`src/rtl/gray_code_receiver.sv`:
```
// Receiver for a 3-bit Gray-coded count link: decodes each valid code to binary,
// checks for single forward steps, locks after a run of good steps and counts step errors.
module gray_code_receiver #(
  parameter int LOCK_COUNT = 2,
  parameter int ERR_CNT_W  = 8
) (
  input  logic                 clk,
  input  logic                 rst_n,
  input  logic                 in_valid,
  input  logic [2:0]           gray_in,
  input  logic                 err_clr,
  output logic [2:0]           bin_out,
  output logic                 out_valid,
  output logic                 locked,
  output logic                 wrap,
  output logic                 err,
  output logic [ERR_CNT_W-1:0] err_count
);

  typedef enum logic [1:0] {IDLE, ACQUIRE, LOCKED} state_t;

  localparam logic [3:0] LOCK_N = 4'(LOCK_COUNT);

  state_t     state;
  logic [2:0] prev;
  logic [3:0] good;

  logic [2:0] bin_s;
  logic [2:0] step;
  logic [3:0] good_inc;
  logic       fwd;
  logic       hold;
  logic       bad_locked;

  function automatic logic [2:0] gray2bin(input logic [2:0] g);
    logic [2:0] b;
    b[2] = g[2];
    b[1] = g[2] ^ g[1];
    b[0] = b[1] ^ g[0];
    return b;
  endfunction

  function automatic logic [ERR_CNT_W-1:0] sat_inc(input logic [ERR_CNT_W-1:0] c);
    return (&c) ? c : c + 1'b1;
  endfunction

  // Step distance uses 3-bit wrap arithmetic, so 7 -> 0 is a forward step.
  always_comb begin
    bin_s      = gray2bin(gray_in);
    step       = bin_s - prev;
    fwd        = (step == 3'd1);
    hold       = (step == 3'd0);
    good_inc   = good + 4'd1;
    bad_locked = in_valid && (state == LOCKED) && !fwd && !hold;
  end

  always_ff @(posedge clk or negedge rst_n) begin
    if (!rst_n) begin
      state     <= IDLE;
      prev      <= 3'd0;
      good      <= 4'd0;
      bin_out   <= 3'd0;
      out_valid <= 1'b0;
      locked    <= 1'b0;
      wrap      <= 1'b0;
      err       <= 1'b0;
      err_count <= '0;
    end else begin
      out_valid <= in_valid;
      wrap      <= 1'b0;
      err       <= 1'b0;
      if (in_valid) begin
        bin_out <= bin_s;
        prev    <= bin_s;
        case (state)
          IDLE: begin
            good   <= 4'd0;
            state  <= ACQUIRE;
            locked <= 1'b0;
          end
          ACQUIRE: begin
            if (fwd) begin
              good <= good_inc;
              if (good_inc == LOCK_N) begin
                state  <= LOCKED;
                locked <= 1'b1;
              end
            end else if (!hold) begin
              good <= 4'd0;
            end
          end
          LOCKED: begin
            if (fwd) begin
              wrap <= (prev == 3'd7) && (bin_s == 3'd0);
            end else if (!hold) begin
              err    <= 1'b1;
              good   <= 4'd0;
              state  <= ACQUIRE;
              locked <= 1'b0;
            end
          end
          default: begin
            state  <= IDLE;
            locked <= 1'b0;
          end
        endcase
      end
      // A clear in the same cycle as a locked error leaves the count at zero.
      if (err_clr)
        err_count <= '0;
      else if (bad_locked)
        err_count <= sat_inc(err_count);
    end
  end

endmodule

```
`config.mk`:
```
export PLATFORM = ihp-sg13g2
export DESIGN_NAME = gray_code_receiver
export DESIGN_NICKNAME = d
export VERILOG_FILES = /design/src/rtl/gray_code_receiver.sv
export SDC_FILE = /design/constraint.sdc
export NUM_CORES = 1
export LEC_CHECK = 0
export ABC_AREA = 1
export BUFFER_PORTS_ARGS = -buffer_cell sg13g2_buf_2
export CORE_MARGIN = 25
export CORE_UTILIZATION = 49
export CTS_BUF_LIST = sg13g2_buf_8
export CTS_CLUSTER_DIAMETER = 150
export DETAILED_ROUTE_END_ITERATION = 6
export PLACE_DENSITY = 0.75
export SLEW_MARGIN = 10
export SYNTH_ARGS = -nofsm -noshare
export SYNTH_HDL_FRONTEND = slang
export SYNTH_SLANG_ARGS = --single-unit
```
`constraint.sdc`:
```
create_clock -name clk -period 1.1 [get_ports clk]
set_clock_uncertainty 0.05 [all_clocks]
set_input_delay 0.22 -clock clk [delete_from_list [all_inputs] [get_ports clk]]
set_output_delay 0.22 -clock clk [all_outputs]
set_load 0.1 [all_outputs]
```
==> results of run 1 <==
## report_power, final
group	internal (W)	total (W)	switching [W]
Clock	0.000343	0.000539	0.000196
Sequential	0.00105	0.00108	0.0000328
Combinational	0.000164	0.000426	0.000262
Total	0.00156	0.00205	0.000491
## stage by stage
| stage | util [%] | worst slack (ns) |
|---|---|---|
| global placement | 63.6 | -0.326 |
| detailed placement | 63.6 | -0.361 |
| floorplan | - | -0.306 |
| finish | 73.6 | -0.212 |
| CTS | 72.7 | -0.161 |
| global route | 73.6 | -0.315 |
## state kept, by name, indices dropped and copies added (netlist names)
name       count
err_count      8
good           4
prev           3
state          2
err            1
out_valid      1
wrap           1
## synthesized netlist by cell type, drive strengths merged, types with 3 or more instances
cell type and instances:
nor3 10, nand4 3, nand3 18, xnor2 3
nor2b 4, nor2 16, a21oi 8, inv 21
dfrbpq 20, o21ai 5, nand2 44, buf 3
## placed cells by master, fill, tap and decap left out
cell type	count
sg13g2_buf_16	2
sg13g2_nand2_2	28
sg13g2_nor4_1	1
sg13g2_nor3_2	3
sg13g2_nor4_2	1
sg13g2_a21o_1	1
sg13g2_a22oi_1	1
sg13g2_o21ai_1	5
sg13g2_xor2_1	1
sg13g2_xnor2_1	3
sg13g2_buf_1	42
sg13g2_buf_2	26
sg13g2_nand4_1	3
sg13g2_inv_1	18
sg13g2_nor2_1	13
sg13g2_inv_2	6
sg13g2_nand3_1	18
sg13g2_buf_4	1
sg13g2_nor3_1	7
sg13g2_nor2_2	3
sg13g2_nor2b_1	1
sg13g2_and2_2	1
sg13g2_a21oi_2	3
sg13g2_a21oi_1	5
sg13g2_buf_8	7
sg13g2_nor2b_2	3
sg13g2_dfrbpq_1	13
sg13g2_nand2_1	16
sg13g2_dfrbpq_2	7
## final cells by class
type                       count  area (um2)
sequential                    20         992
multi-input combinational    117        1160
inverter                      21         125
timing repair buffer          73         693
clock inverter                 3        16.3
clock buffer                   5         118
fill                         203        1120
## worst register-to-register path: cells and delay by family, from the launching register on
family / cells / stage delay (ns)
buffers and inverters: 3 / 0.19
AND/OR/NAND/NOR: 10 / 0.73
flip-flops: 1 / 0.20
## kinds of logic (layout without fill, tap and decap cells)
kind of cell	after synthesis	count (layout)	synth area share [%]
buf+inv	24	102	6.87
compound gates	15	15	6.78
xor+xnor	4	4	2.68
simple gates	98	98	38.4
flops	20	20	45.2
## timing repair
item | in CTS | in global routing
resized for setup | 19 | 10
pin swaps | 17 | 7
endpoints found under the setup margin | 15 | 16
hold endpoints to repair | 0 | 0
setup buffers | 17 | 3
hold buffers | 0 | 0
## routing by layer
| metal | routed length (um) | up-vias | global-route usage, % |
|---|---|---|---|
| Metal1 | - | 697 | - |
| Metal2 | 2530 | 578 | 13.0 |
| Metal3 | 1840 | 45 | 7.12 |
| Metal4 | 217 | 0 | 0.135 |
| Metal5 | 0 | - | 0 |
## worst paths after layout
kind                         startpoint           end  slack, ns
min in group asynchronous         rst_n          wrap       0.26
setup / recovery             gray_in[2]  err_count[2]      -0.21
hold / removal                  err_clr  err_count[7]       0.22
max in group asynchronous         rst_n     out_valid       0.54
setup reg to reg                prev[1]  err_count[2]      -0.19
hold reg to reg            err_count[7]  err_count[7]       0.25
==> Implementation_results.wiki, run 1 <==
{| class="wikitable"
! Metric !! Value
|-
| Delay contributed by the slowest stage of the critical path || ~0.13 ns
|-
| Final-layout setup total negative slack || -2.45 ns
|-
| Count of unresolved DRC violations after routing || 0
|-
| Number of cells on the worst reg-to-reg path || 13
|-
| Failing checks || setup timing
|-
| Ys Warns || 1
|-
| Initial antenna violation count || 0
|-
| Number of buffers inserted during clock tree synthesis || 5
|-
| Crit. End Element || flop
|-
| Top cell by count, worst path || sg13g2_nand2_2
|-
| Largest delay contributor family on the critical path || simple AND/OR/NAND/NOR gates
|-
| Pwr/cell area || between 600 and 700 mW/mm2
|-
| Most area-consuming cells after synthesis || sg13g2_dfrbpq_1, sg13g2_nand2_1, sg13g2_nand3_1, sg13g2_nor2_1, sg13g2_inv_1
|-
| CTS Root Cell || sg13g2_buf_8
|-
| Final setup viols || 15
|-
| Type of origin of the critical path || input port
|-
| Max-slew violation total from the final report || 0
|-
| Post-Syn Instances || 161
|-
| Reg clk slew, reported paths || 0.02 ns
|-
| Final cell count without fillers || 239
|-
| Total number of H-tree levels || 2
|-
| Netlist area before placement || ~0.0022 mm2
|-
| Placed Area || 0.00269 mm2
|-
| Cell breakdown of the critical path || buf_16 > xnor2_1 > buf_2 > nand2_2 > nand2_2 > nand3_1 > nand3_1 > nand2_2 > nand2_2 > nand3_1 > buf_4 > nand2_2 > nand2_2 > nand2_2
|-
| Kind of critical path || in2reg
|-
| N_taps || 0
|-
| Net count of the finished layout || 245
|-
| Count of final hold-check violations || 0
|-
| Weighted congestion reported at the end of routability-driven placement || between 0.4 and 0.5
|-
| Antenna diode count || 0
|-
| Wirelength per Cell || ~19 um
|-
| Final Total Pwr || 0.00205 W
|-
| Global-route congestion overflow total || 0
|-
| Initial standard-cell utilization of the core || between 50% and 60%
|-
| Maximum fanout along the worst path || 7
|-
| Clock Latency Late Sink || 0.14 ns
|-
| Vias in the first global route || 1325
|-
| Post-detailed-route via-to-cell ratio || 5.52
|-
| Inst Count DP || 219
|-
| Share of cells above drive strength 1 || 38.1%
|-
| Final min period || 1.31 ns
|-
| Horiz. Die Dim || 116 um
|-
| Worst VDD drop || 5900 uV
|-
| Worst-path cell with the longest stage delay || sg13g2_nand2_2
|-
| Achievable clock frequency || 762 MHz
|-
| First-pass GRT wire length || 7660 um
|-
| Cell type contributing the most total cell area after synthesis || sg13g2_dfrbpq_1
|-
| Leakage || 91.8 nW
|-
| Proportion of synthesized chip area in sequential cells || 45.2%
|-
| Combined global-route utilization of all metal layers || 4.90%
|-
| Worst Hold Path Cells || 2
|-
| Buffers from clock root to sink, at most || 2
|-
| Row count || 17
|-
| Predominant post-synthesis flop cell || sg13g2_dfrbpq_1
|-
| Total half-perimeter wirelength after legalization and detailed placement || 3470 um
|-
| Number of synthesized register bits || 20
|-
| Post-route worst setup slack || -0.212 ns
|-
| Total number of vias || around 1300
|-
| Final design area excluding fillers || 0.00311 mm2
|-
| Area delta synth->final || 43.5%
|-
| Post-synthesis area per instance || about 13 um2
|-
| Path class of the lowest-slack min-delay path || in2reg
|-
| Number of max-fanout violations in the final report || 0
|-
| Port buffer count || 21
|-
| Slew HR || 91.0%
|-
| Result of the run || complete, but fails checks
|-
| Final hold slack || 0.221 ns
|-
| Total of max-cap violations || 0
|-
| Antenna viol nets, final || 0
|-
| Post-synth top area share || 45.2%
|-
| TritonCTS clock tree || done
|-
| Die Height || about 120 um
|-
| Detailed Routing Iterations Pass 1 || 4
|-
| Worst path buffer plus inverter count || 3
|-
| Number of top-level design ports || 22
|-
| Syn_nets || 168
|-
| CORE AREA || 0.00423 mm2
|-
| Required time of the worst setup path || about 1.1 ns
|-
| Arrival time reported for the critical path endpoint || approximately 1.3 ns
|-
| Area enclosed by the die boundary || 0.0136 mm2
|-
| Final critical-path share of the clock period || 119%
|-
| Slew at the pin with the worst max-slew slack || about 0.23 ns
|-
| Pin count of the biggest net entering global routing || 9
|-
| Clock Sinks || 20
|-
| DRC marker count from the first detailed-route iteration || 153
|-
| Setup repair after global routing missed its margin || true
|-
| Critical Path Stages || 14
|-
| Number of distinct library cell variants in the gate-level netlist after synthesis || 24
|-
| Total wirelength of the detailed-routed design || 4590 um
|}
No activity file was read; power rests on OpenSTA's default activity.
==> inputs of run 2 (changes only) <==
--- a/config.mk
+++ b/config.mk
@@ -12,7 +12,7 @@
 export CTS_BUF_LIST = sg13g2_buf_8
 export CTS_CLUSTER_DIAMETER = 150
 export DETAILED_ROUTE_END_ITERATION = 6
-export PLACE_DENSITY = 0.75
+export PLACE_DENSITY = 0.72
 export SLEW_MARGIN = 10
 export SYNTH_ARGS = -nofsm -noshare
 export SYNTH_HDL_FRONTEND = slang
==> constraint.sdc (replaced) <==
create_clock -name clk -period 1.4 [get_ports clk]
set_clock_uncertainty 0.05 [all_clocks]
set_input_delay 0.28 -clock clk [delete_from_list [all_inputs] [get_ports clk]]
set_output_delay 0.28 -clock clk [all_outputs]
set_load 0.1 [all_outputs]
==> run 2 against run 1 <==
  * Sequential power down 21%
  * Flip-flop and latch count unchanged
  * Sequential share of layout area up 2.8 points
  * The flow still finishes with violations (setup timing)
  * Critical path type unchanged
  * Via count down 6.7%
  * Global-route usage down 0.54 points
  * Core utilization down 6.3 points
  * Power down 23%
  * Count of clock-buffer cells in the layout unchanged
  * Highest routed layer unchanged
  * Non-clock buffer count down 21
  * Cell area down 8.5%
  * Die area unchanged
==> Implementation_results.wiki, run 2 (same netlist as run 1, synthesis figures left out) <==
{| class="wikitable"
! Metric !! Value
|-
| Pin count of the biggest net entering global routing || 9 (unchanged)
|-
| Biggest register || err_count
|-
| DRC marker count from the first detailed-route iteration || 130 (-15%)
|-
| Reg clk slew, reported paths || 0.02 ns (about the same)
|-
| Post-CTS Hold Buffers || 0 (unchanged)
|-
| Crit. End Element || flop
|-
| Area delta synth->final || 31.2%
|-
| Post-route worst setup slack || -0.0167 ns (+0.195 ns)
|-
| Total of max-cap violations || 0 (unchanged)
|-
| Share of cells above drive strength 1 || 30.7% (-7.3 points)
|-
| Worst setup startpoint || gray_in[2]
|-
| Place WS || -0.165 ns (+0.196 ns)
|-
| Type of origin of the critical path || input port
|-
| Achievable clock frequency || ~710 MHz
|-
| Antenna viol nets, final || 0 (unchanged)
|-
| Wirelength per Cell || 20.1 um (+4.5%)
|-
| Pwr/cell area || 555 mW/mm2 (-16%)
|-
| Final hold slack || 0.249 ns (+0.0281 ns)
|-
| Vias in the first global route || 1190 (-10%)
|-
| Total half-perimeter wirelength after legalization and detailed placement || 3240 um (-6.7%)
|-
| Leading cell type in the layout, fill and taps excluded || sg13g2_buf_1
|-
| Number of top-level design ports || 22 (unchanged)
|-
| Max-slew violation total from the final report || 0 (unchanged)
|-
| Detailed Routing Iterations Pass 1 || 4 (unchanged)
|-
| First-pass GRT wire length || 6930 um (-9.5%)
|-
| Worst Hold Path Cells || 2 (unchanged)
|-
| Total number of H-tree levels || 2 (unchanged)
|-
| Post-detailed-route via-to-cell ratio || 5.65 (+2.2%)
|-
| Footprint of the flip-flops and latches || 989 um2 (-0.37%)
|-
| Area enclosed by the die boundary || 0.0136 mm2 (unchanged)
|-
| Final critical-path share of the clock period || 101%
|-
| Clock Sinks || 20 (unchanged)
|-
| Worst VDD drop || 15300 uV (+160%)
|-
| Placed Area || 0.00253 mm2 (-5.7%)
|-
| Top flop regs || err_count: 8 flops, good: 4 flops, prev: 3 flops
|-
| Arrival time reported for the critical path endpoint || 1.39 ns (+0.11 ns)
|-
| Top library cells by usage in the layout, fill and taps aside || sg13g2_buf_1, sg13g2_nand2_1, sg13g2_buf_2
|-
| Hold Crit Start || err_count[7]
|-
| Horiz. Die Dim || 116 um (unchanged)
|-
| Die Height || 116 um (unchanged)
|-
| Count of final hold-check violations || 0 (unchanged)
|-
| Final setup viols || 1 (-14)
|-
| Weighted congestion reported at the end of routability-driven placement || 0.480 (-3.1%)
|-
| Maximum fanout along the worst path || 8 (+1)
|-
| Multi-input gate area || 0.00109 mm2 (-6.4%)
|-
| Antenna diode count || 0 (unchanged)
|-
| TritonCTS clock tree || done
|-
| Total wirelength of the detailed-routed design || 4380 um (-4.7%)
|-
| Path class of the lowest-slack min-delay path || reg2reg
|-
| Result of the run || complete, but fails checks
|-
| Initial antenna violation count || 0 (unchanged)
|-
| Number of max-fanout violations in the final report || 0 (unchanged)
|-
| Slew HR || 91.3% (+0.31 points)
|-
| Failing checks || setup timing
|-
| Required time of the worst setup path || 1.37 ns (+0.30 ns)
|-
| Setup repair after global routing missed its margin || true
|-
| Total number of vias || 1231 (-6.7%)
|-
| Max reg flops || 8 (unchanged)
|-
| Buffers from clock root to sink, at most || 2 (unchanged)
|-
| Global-route congestion overflow total || 0 (unchanged)
|-
| Final design area excluding fillers || 0.00284 mm2 (-8.5%)
|-
| Row count || 17 (unchanged)
|-
| Fill cell instance count of the final layout || 221 (+8.9%)
|-
| Net count of the finished layout || 224 (-8.6%)
|-
| CTS Root Cell || sg13g2_buf_8
|-
| N_taps || 0 (unchanged)
|-
| Kind of critical path || in2reg
|-
| Initial standard-cell utilization of the core || 51.3% (unchanged)
|-
| CORE AREA || 0.00423 mm2 (unchanged)
|-
| Number of buffers inserted during clock tree synthesis || 5 (unchanged)
|-
| Port buffer count || 21 (unchanged)
|-
| Leakage || 104 nW (+13%)
|-
| Slew at the pin with the worst max-slew slack || 0.218 ns (-0.00771 ns)
|-
| Clock Latency Late Sink || 0.14 ns (about the same)
|-
| Number of cells on the worst reg-to-reg path || 13 (unchanged)
|-
| R2R Path Start || prev[1]
|-
| Count of unresolved DRC violations after routing || 0 (unchanged)
|-
| Final min period || 1.42 ns
|-
| Combined global-route utilization of all metal layers || 4.36% (-0.54 points)
|}
-- run 2: per-stage QoR --
| stage | setup TNS, ns | cells | total power [W] | util [%] |
|---|---|---|---|---|
| global placement | -0.775 | 201 | 0.00112 | 60.0 |
| CTS | 0 | 210 | 0.00156 | 63.5 |
| finish | -0.0167 | 218 | 0.00158 | 67.3 |
| global route | -1.20 | 218 | 0.00165 | 67.3 |
| floorplan | -0.0351 | 161 | 0.00105 | - |
| detailed placement | -1.83 | 201 | 0.00113 | 60.0 |
-- run 2: layout make-up --
cell class | count | share of cell area (%)
clock inverter | 3 | 0.574
multi-input combinational | 117 | 38.3
clock buffer | 5 | 4.15
sequential | 20 | 34.8
inverter | 21 | 4.34
timing repair buffer | 52 | 17.9
-- run 2: worst max-delay path, stage by stage --
cell,delay (ns)
sg13g2_buf_16,0.06
sg13g2_xnor2_1,0.08
sg13g2_buf_2,0.11
sg13g2_nand2_2,0.05
sg13g2_nand3_1,0.11
sg13g2_buf_1,0.11
sg13g2_nand2_2,0.04
sg13g2_nor2_2,0.04
sg13g2_nor3_2,0.10
sg13g2_nand3_1,0.10
sg13g2_buf_4,0.11
sg13g2_buf_1,0.07
sg13g2_o21ai_1,0.09
sg13g2_nor2b_1,0.04
-- run 2: final timing paths --
kind | end | slack [ns]
setup / recovery | err_count[0] | -0.02
min in group asynchronous | err_count[5] | 0.32
max in group asynchronous | prev[1] | 0.70
hold / removal | err_count[7] | 0.25
setup reg to reg | err_count[6] | 0.08
hold reg to reg | err_count[7] | 0.25
-- run 2: report_power, final --
| group | internal, W | switching, W |
|---|---|---|
| sequential | 0.000823 | 0.0000263 |
| clock | 0.000270 | 0.000156 |
| combinational | 0.000116 | 0.000189 |
| total | 0.00121 | 0.000371 |
-- run 2: metal layers --
| layer | global-route usage, % | wire [um] |
|---|---|---|
| Metal5 | 0 | 0 |
| Metal4 | 0.135 | 197 |
| Metal3 | 6.84 | 1840 |
| Metal2 | 11.0 | 2340 |
-- run 2: what timing repair did --
| item | CTS | global route |
|---|---|---|
| setup endpoints to repair | 6 | 14 |
| pin swaps | 3 | 10 |
| gates resized for setup | 1 | 13 |
| setup buffers | 1 | 8 |
==> inputs of run 3 (changes only) <==
--- a/config.mk
+++ b/config.mk
@@ -13,6 +13,7 @@
 export CTS_CLUSTER_DIAMETER = 150
 export DETAILED_ROUTE_END_ITERATION = 6
 export PLACE_DENSITY = 0.72
+export SETUP_SLACK_MARGIN = 0.05
 export SLEW_MARGIN = 10
 export SYNTH_ARGS = -nofsm -noshare
 export SYNTH_HDL_FRONTEND = slang
==> run 3 against run 2 <==
  * Core utilization is 5.2 points higher
  * Combinational power is 15% higher
  * Routed wire length is 16% higher
  * Die area unchanged
  * Global-route usage grew 0.22 points
  * Sequential share of layout area decreased by 2.5 points
  * Critical endpoint is now wrap
  * Cell area rose by 7.7%
  * The run still ends with setup timing unresolved
  * First-iteration DRC count decreased by 15%
  * Count of clock-buffer cells in the layout stayed put
  * Critical path depth grew 2
  * Clock power is 2% higher
  * Worst setup slack worse by 0.15 ns
  * Largest cell class unchanged
==> Implementation_results.wiki, run 3 (same netlist as run 1, synthesis figures left out) <==
{| class="wikitable"
! Metric !! Value
|-
| Result of the run || complete, but fails checks
|-
| Failing checks || setup timing
|-
| Post-CTS Hold Buffers || 0 (unchanged)
|-
| Final cell count without fillers || 238 (+9.2%)
|-
| Final critical-path share of the clock period || 112% (+10 points)
|-
| Inst Count DP || 201 (unchanged)
|-
| Footprint of the flip-flops and latches || 989 um2 (unchanged)
|-
| TritonCTS clock tree || done
|-
| Area enclosed by the die boundary || 0.0136 mm2 (unchanged)
|-
| Wire length on Metal2 || 2720 um (+16%)
|-
| Detailed Routing Iterations Pass 1 || 4 (unchanged)
|-
| CTS Root Cell || sg13g2_buf_8
|-
| Final Total Pwr || 0.00163 W (+3.4%)
|-
| Metal4 routed wirelength || 273 um (+39%)
|-
| Clock Sinks || 20 (unchanged)
|-
| Combined global-route utilization of all metal layers || 4.58% (+0.22 points)
|-
| Count of unresolved DRC violations after routing || 0 (unchanged)
|-
| Required time of the worst setup path || 1.33 ns (-0.04 ns)
|-
| Arrival time reported for the critical path endpoint || 1.49 ns (+0.10 ns)
|-
| Net count of the finished layout || 244 (+8.9%)
|-
| First-pass GRT wire length || 7060 um (+1.8%)
|-
| Buffers from clock root to sink, at most || 2 (unchanged)
|-
| Path class of the lowest-slack min-delay path || reg2reg
|-
| Number of max-fanout violations in the final report || 0 (unchanged)
|-
| Achievable clock frequency || 640 MHz (-9.4%)
|-
| N_taps || 0 (unchanged)
|-
| Register-to-register setup slack || 0.01 ns (-0.07 ns)
|-
| Max-slew violation total from the final report || 0 (unchanged)
|-
| Initial standard-cell utilization of the core || 51.3% (unchanged)
|-
| Top library cells by usage in the layout, fill and taps aside || sg13g2_buf_1, sg13g2_nand2_2, sg13g2_buf_2
|-
| Total of max-cap violations || 0 (unchanged)
|-
| Leakage || 96.8 nW (-6.7%)
|-
| Length of routed Metal3 wiring || 2070 um (+13%)
|-
| Global-route congestion overflow total || 0 (unchanged)
|-
| Worst VDD drop || 7170 uV (-53%)
|-
| Reg clk slew, reported paths || 0.03 ns (about the same)
|-
| Total half-perimeter wirelength after legalization and detailed placement || 3210 um (-0.67%)
|-
| Final min period || 1.56 ns (+0.147 ns)
|-
| Area delta synth->final || 41.4%
|-
| Type of origin of the critical path || input port
|-
| Total number of vias || 1338 (+8.7%)
|-
| Top flop regs || err_count: 8 flops, good: 4 flops, prev: 3 flops
|-
| Setup repair after global routing missed its margin || true
|-
| Post-detailed-route via-to-cell ratio || 5.62 (-0.44%)
|-
| DRC marker count from the first detailed-route iteration || 111 (-15%)
|-
| Max reg flops || 8 (unchanged)
|-
| Vias in the first global route || 1198 (+0.67%)
|-
| Port buffer count || 21 (unchanged)
|-
| Die Height || 116 um (unchanged)
|-
| Final setup viols || 10 (+9)
|-
| Count of final hold-check violations || 0 (unchanged)
|-
| Post-route worst setup slack || -0.163 ns (-0.147 ns)
|-
| Pwr/cell area || 533 mW/mm2 (-4.1%)
|-
| Crit. End Element || flop
|-
| Maximum fanout along the worst path || 4 (-4)
|-
| Horiz. Die Dim || 116 um (unchanged)
|-
| Clock Latency Late Sink || 0.14 ns (about the same)
|-
| Share of cells above drive strength 1 || 34.9% (+4.1 points)
|-
| Total wirelength of the detailed-routed design || 5070 um (+16%)
|-
| Antenna viol nets, final || 0 (unchanged)
|-
| Number of buffers inserted during clock tree synthesis || 5 (unchanged)
|-
| Pin count of the biggest net entering global routing || 9 (unchanged)
|-
| Initial antenna violation count || 0 (unchanged)
|-
| Biggest register || err_count
|-
| Final hold slack || 0.247 ns (-0.00197 ns)
|-
| Number of top-level design ports || 22 (unchanged)
|-
| Antenna diode count || 0 (unchanged)
|-
| Fill cell instance count of the final layout || 191 (-14%)
|-
| Row count || 17 (unchanged)
|-
| Wirelength per Cell || 21.3 um (+6.0%)
|-
| Final Core Density || 72.5% (+5.2 points)
|-
| CORE AREA || 0.00423 mm2 (unchanged)
|-
| Multi-input gate area || 0.00114 mm2 (+4.8%)
|-
| Slew HR || 91.1% (-0.21 points)
|-
| Slew at the pin with the worst max-slew slack || 0.223 ns (+0.00530 ns)
|-
| Leading cell type in the layout, fill and taps excluded || sg13g2_buf_1
|-
| Kind of critical path || in2reg
|-
| Weighted congestion reported at the end of routability-driven placement || 0.480 (about the same)
|-
| Total number of H-tree levels || 2 (unchanged)
|}
==> run 3: cell count changes in the layout (fill, tap and decap cells not counted), moves of 3 or more <==
| cell | change |
|---|---|
| sg13g2_nand2_2 | +6 |
| sg13g2_a21oi_2 | +3 |
| sg13g2_nand2_1 | -6 |
| sg13g2_a21oi_1 | -3 |
| sg13g2_buf_1 | +17 |
==> run 3: worst paths after layout <==
check | startpoint | endpoint | cells after the start
worst max-delay path | gray_in[2] | wrap | 16
worst min-delay path | err_count[7] | err_count[7] | 2
worst max register to register | prev[1] | err_count[4] | 13
worst min register to register | err_count[7] | err_count[7] | 2
max in group asynchronous | rst_n | prev[2] | 2
min in group asynchronous | rst_n | err_count[5] | 1
==> run 3: stage by stage <==
step | setup slack (ns) | TNS (ns) | area (um2)
after global placement | -0.0910 | -0.780 | 2530
after CTS | 0.0406 | 0 | 2790
final | -0.163 | -0.417 | 3060
after global routing | -0.245 | -1.57 | 3060
after floorplan | -0.00622 | -0.0351 | 2200
after detailed placement | -0.165 | -1.50 | 2530
==> run 3: repair_timing <==
| item | in CTS | in global routing |
|---|---|---|
| resized for setup | 8 | 22 |
| setup buffers | 7 | 22 |
| setup endpoints to repair | 7 | 14 |
| pin swaps | 7 | 7 |
==> run 3: where the power goes <==
part           switching, W  internal, W
Sequential        0.0000276     0.000822
Combinational      0.000215     0.000135
Clock              0.000162     0.000270
==> run 3: cell type report <==
| class | instances | area share [%] |
|---|---|---|
| Clock buffer | 5 | 3.85 |
| Clock inverter | 3 | 0.533 |
| Inverter | 21 | 4.09 |
| Multi-Input combinational cell | 117 | 37.3 |
| Sequential cell | 20 | 32.3 |
| Timing Repair Buffer | 72 | 22.0 |
==> run 3: worst max-delay path, stage by stage <==
cell and delay [ns]:
sg13g2_buf_16 0.05, sg13g2_xnor2_1 0.08, sg13g2_buf_2 0.11, sg13g2_nand2_2 0.07, sg13g2_buf_1 0.08, sg13g2_buf_1 0.06
sg13g2_buf_1 0.06, sg13g2_buf_1 0.07, sg13g2_buf_1 0.06, sg13g2_buf_1 0.06, sg13g2_buf_1 0.06, sg13g2_buf_1 0.07
sg13g2_buf_1 0.07, sg13g2_buf_1 0.07, sg13g2_buf_1 0.07, sg13g2_nor4_1 0.15
==> run 3: layer usage <==
metal   track usage (%)  share of wire, %  vias up
Metal1                -                 -      690
Metal2             11.6                54      606
Metal3             6.97                41       42
Metal4            0.338               5.4        0
Metal5                0                 0        -
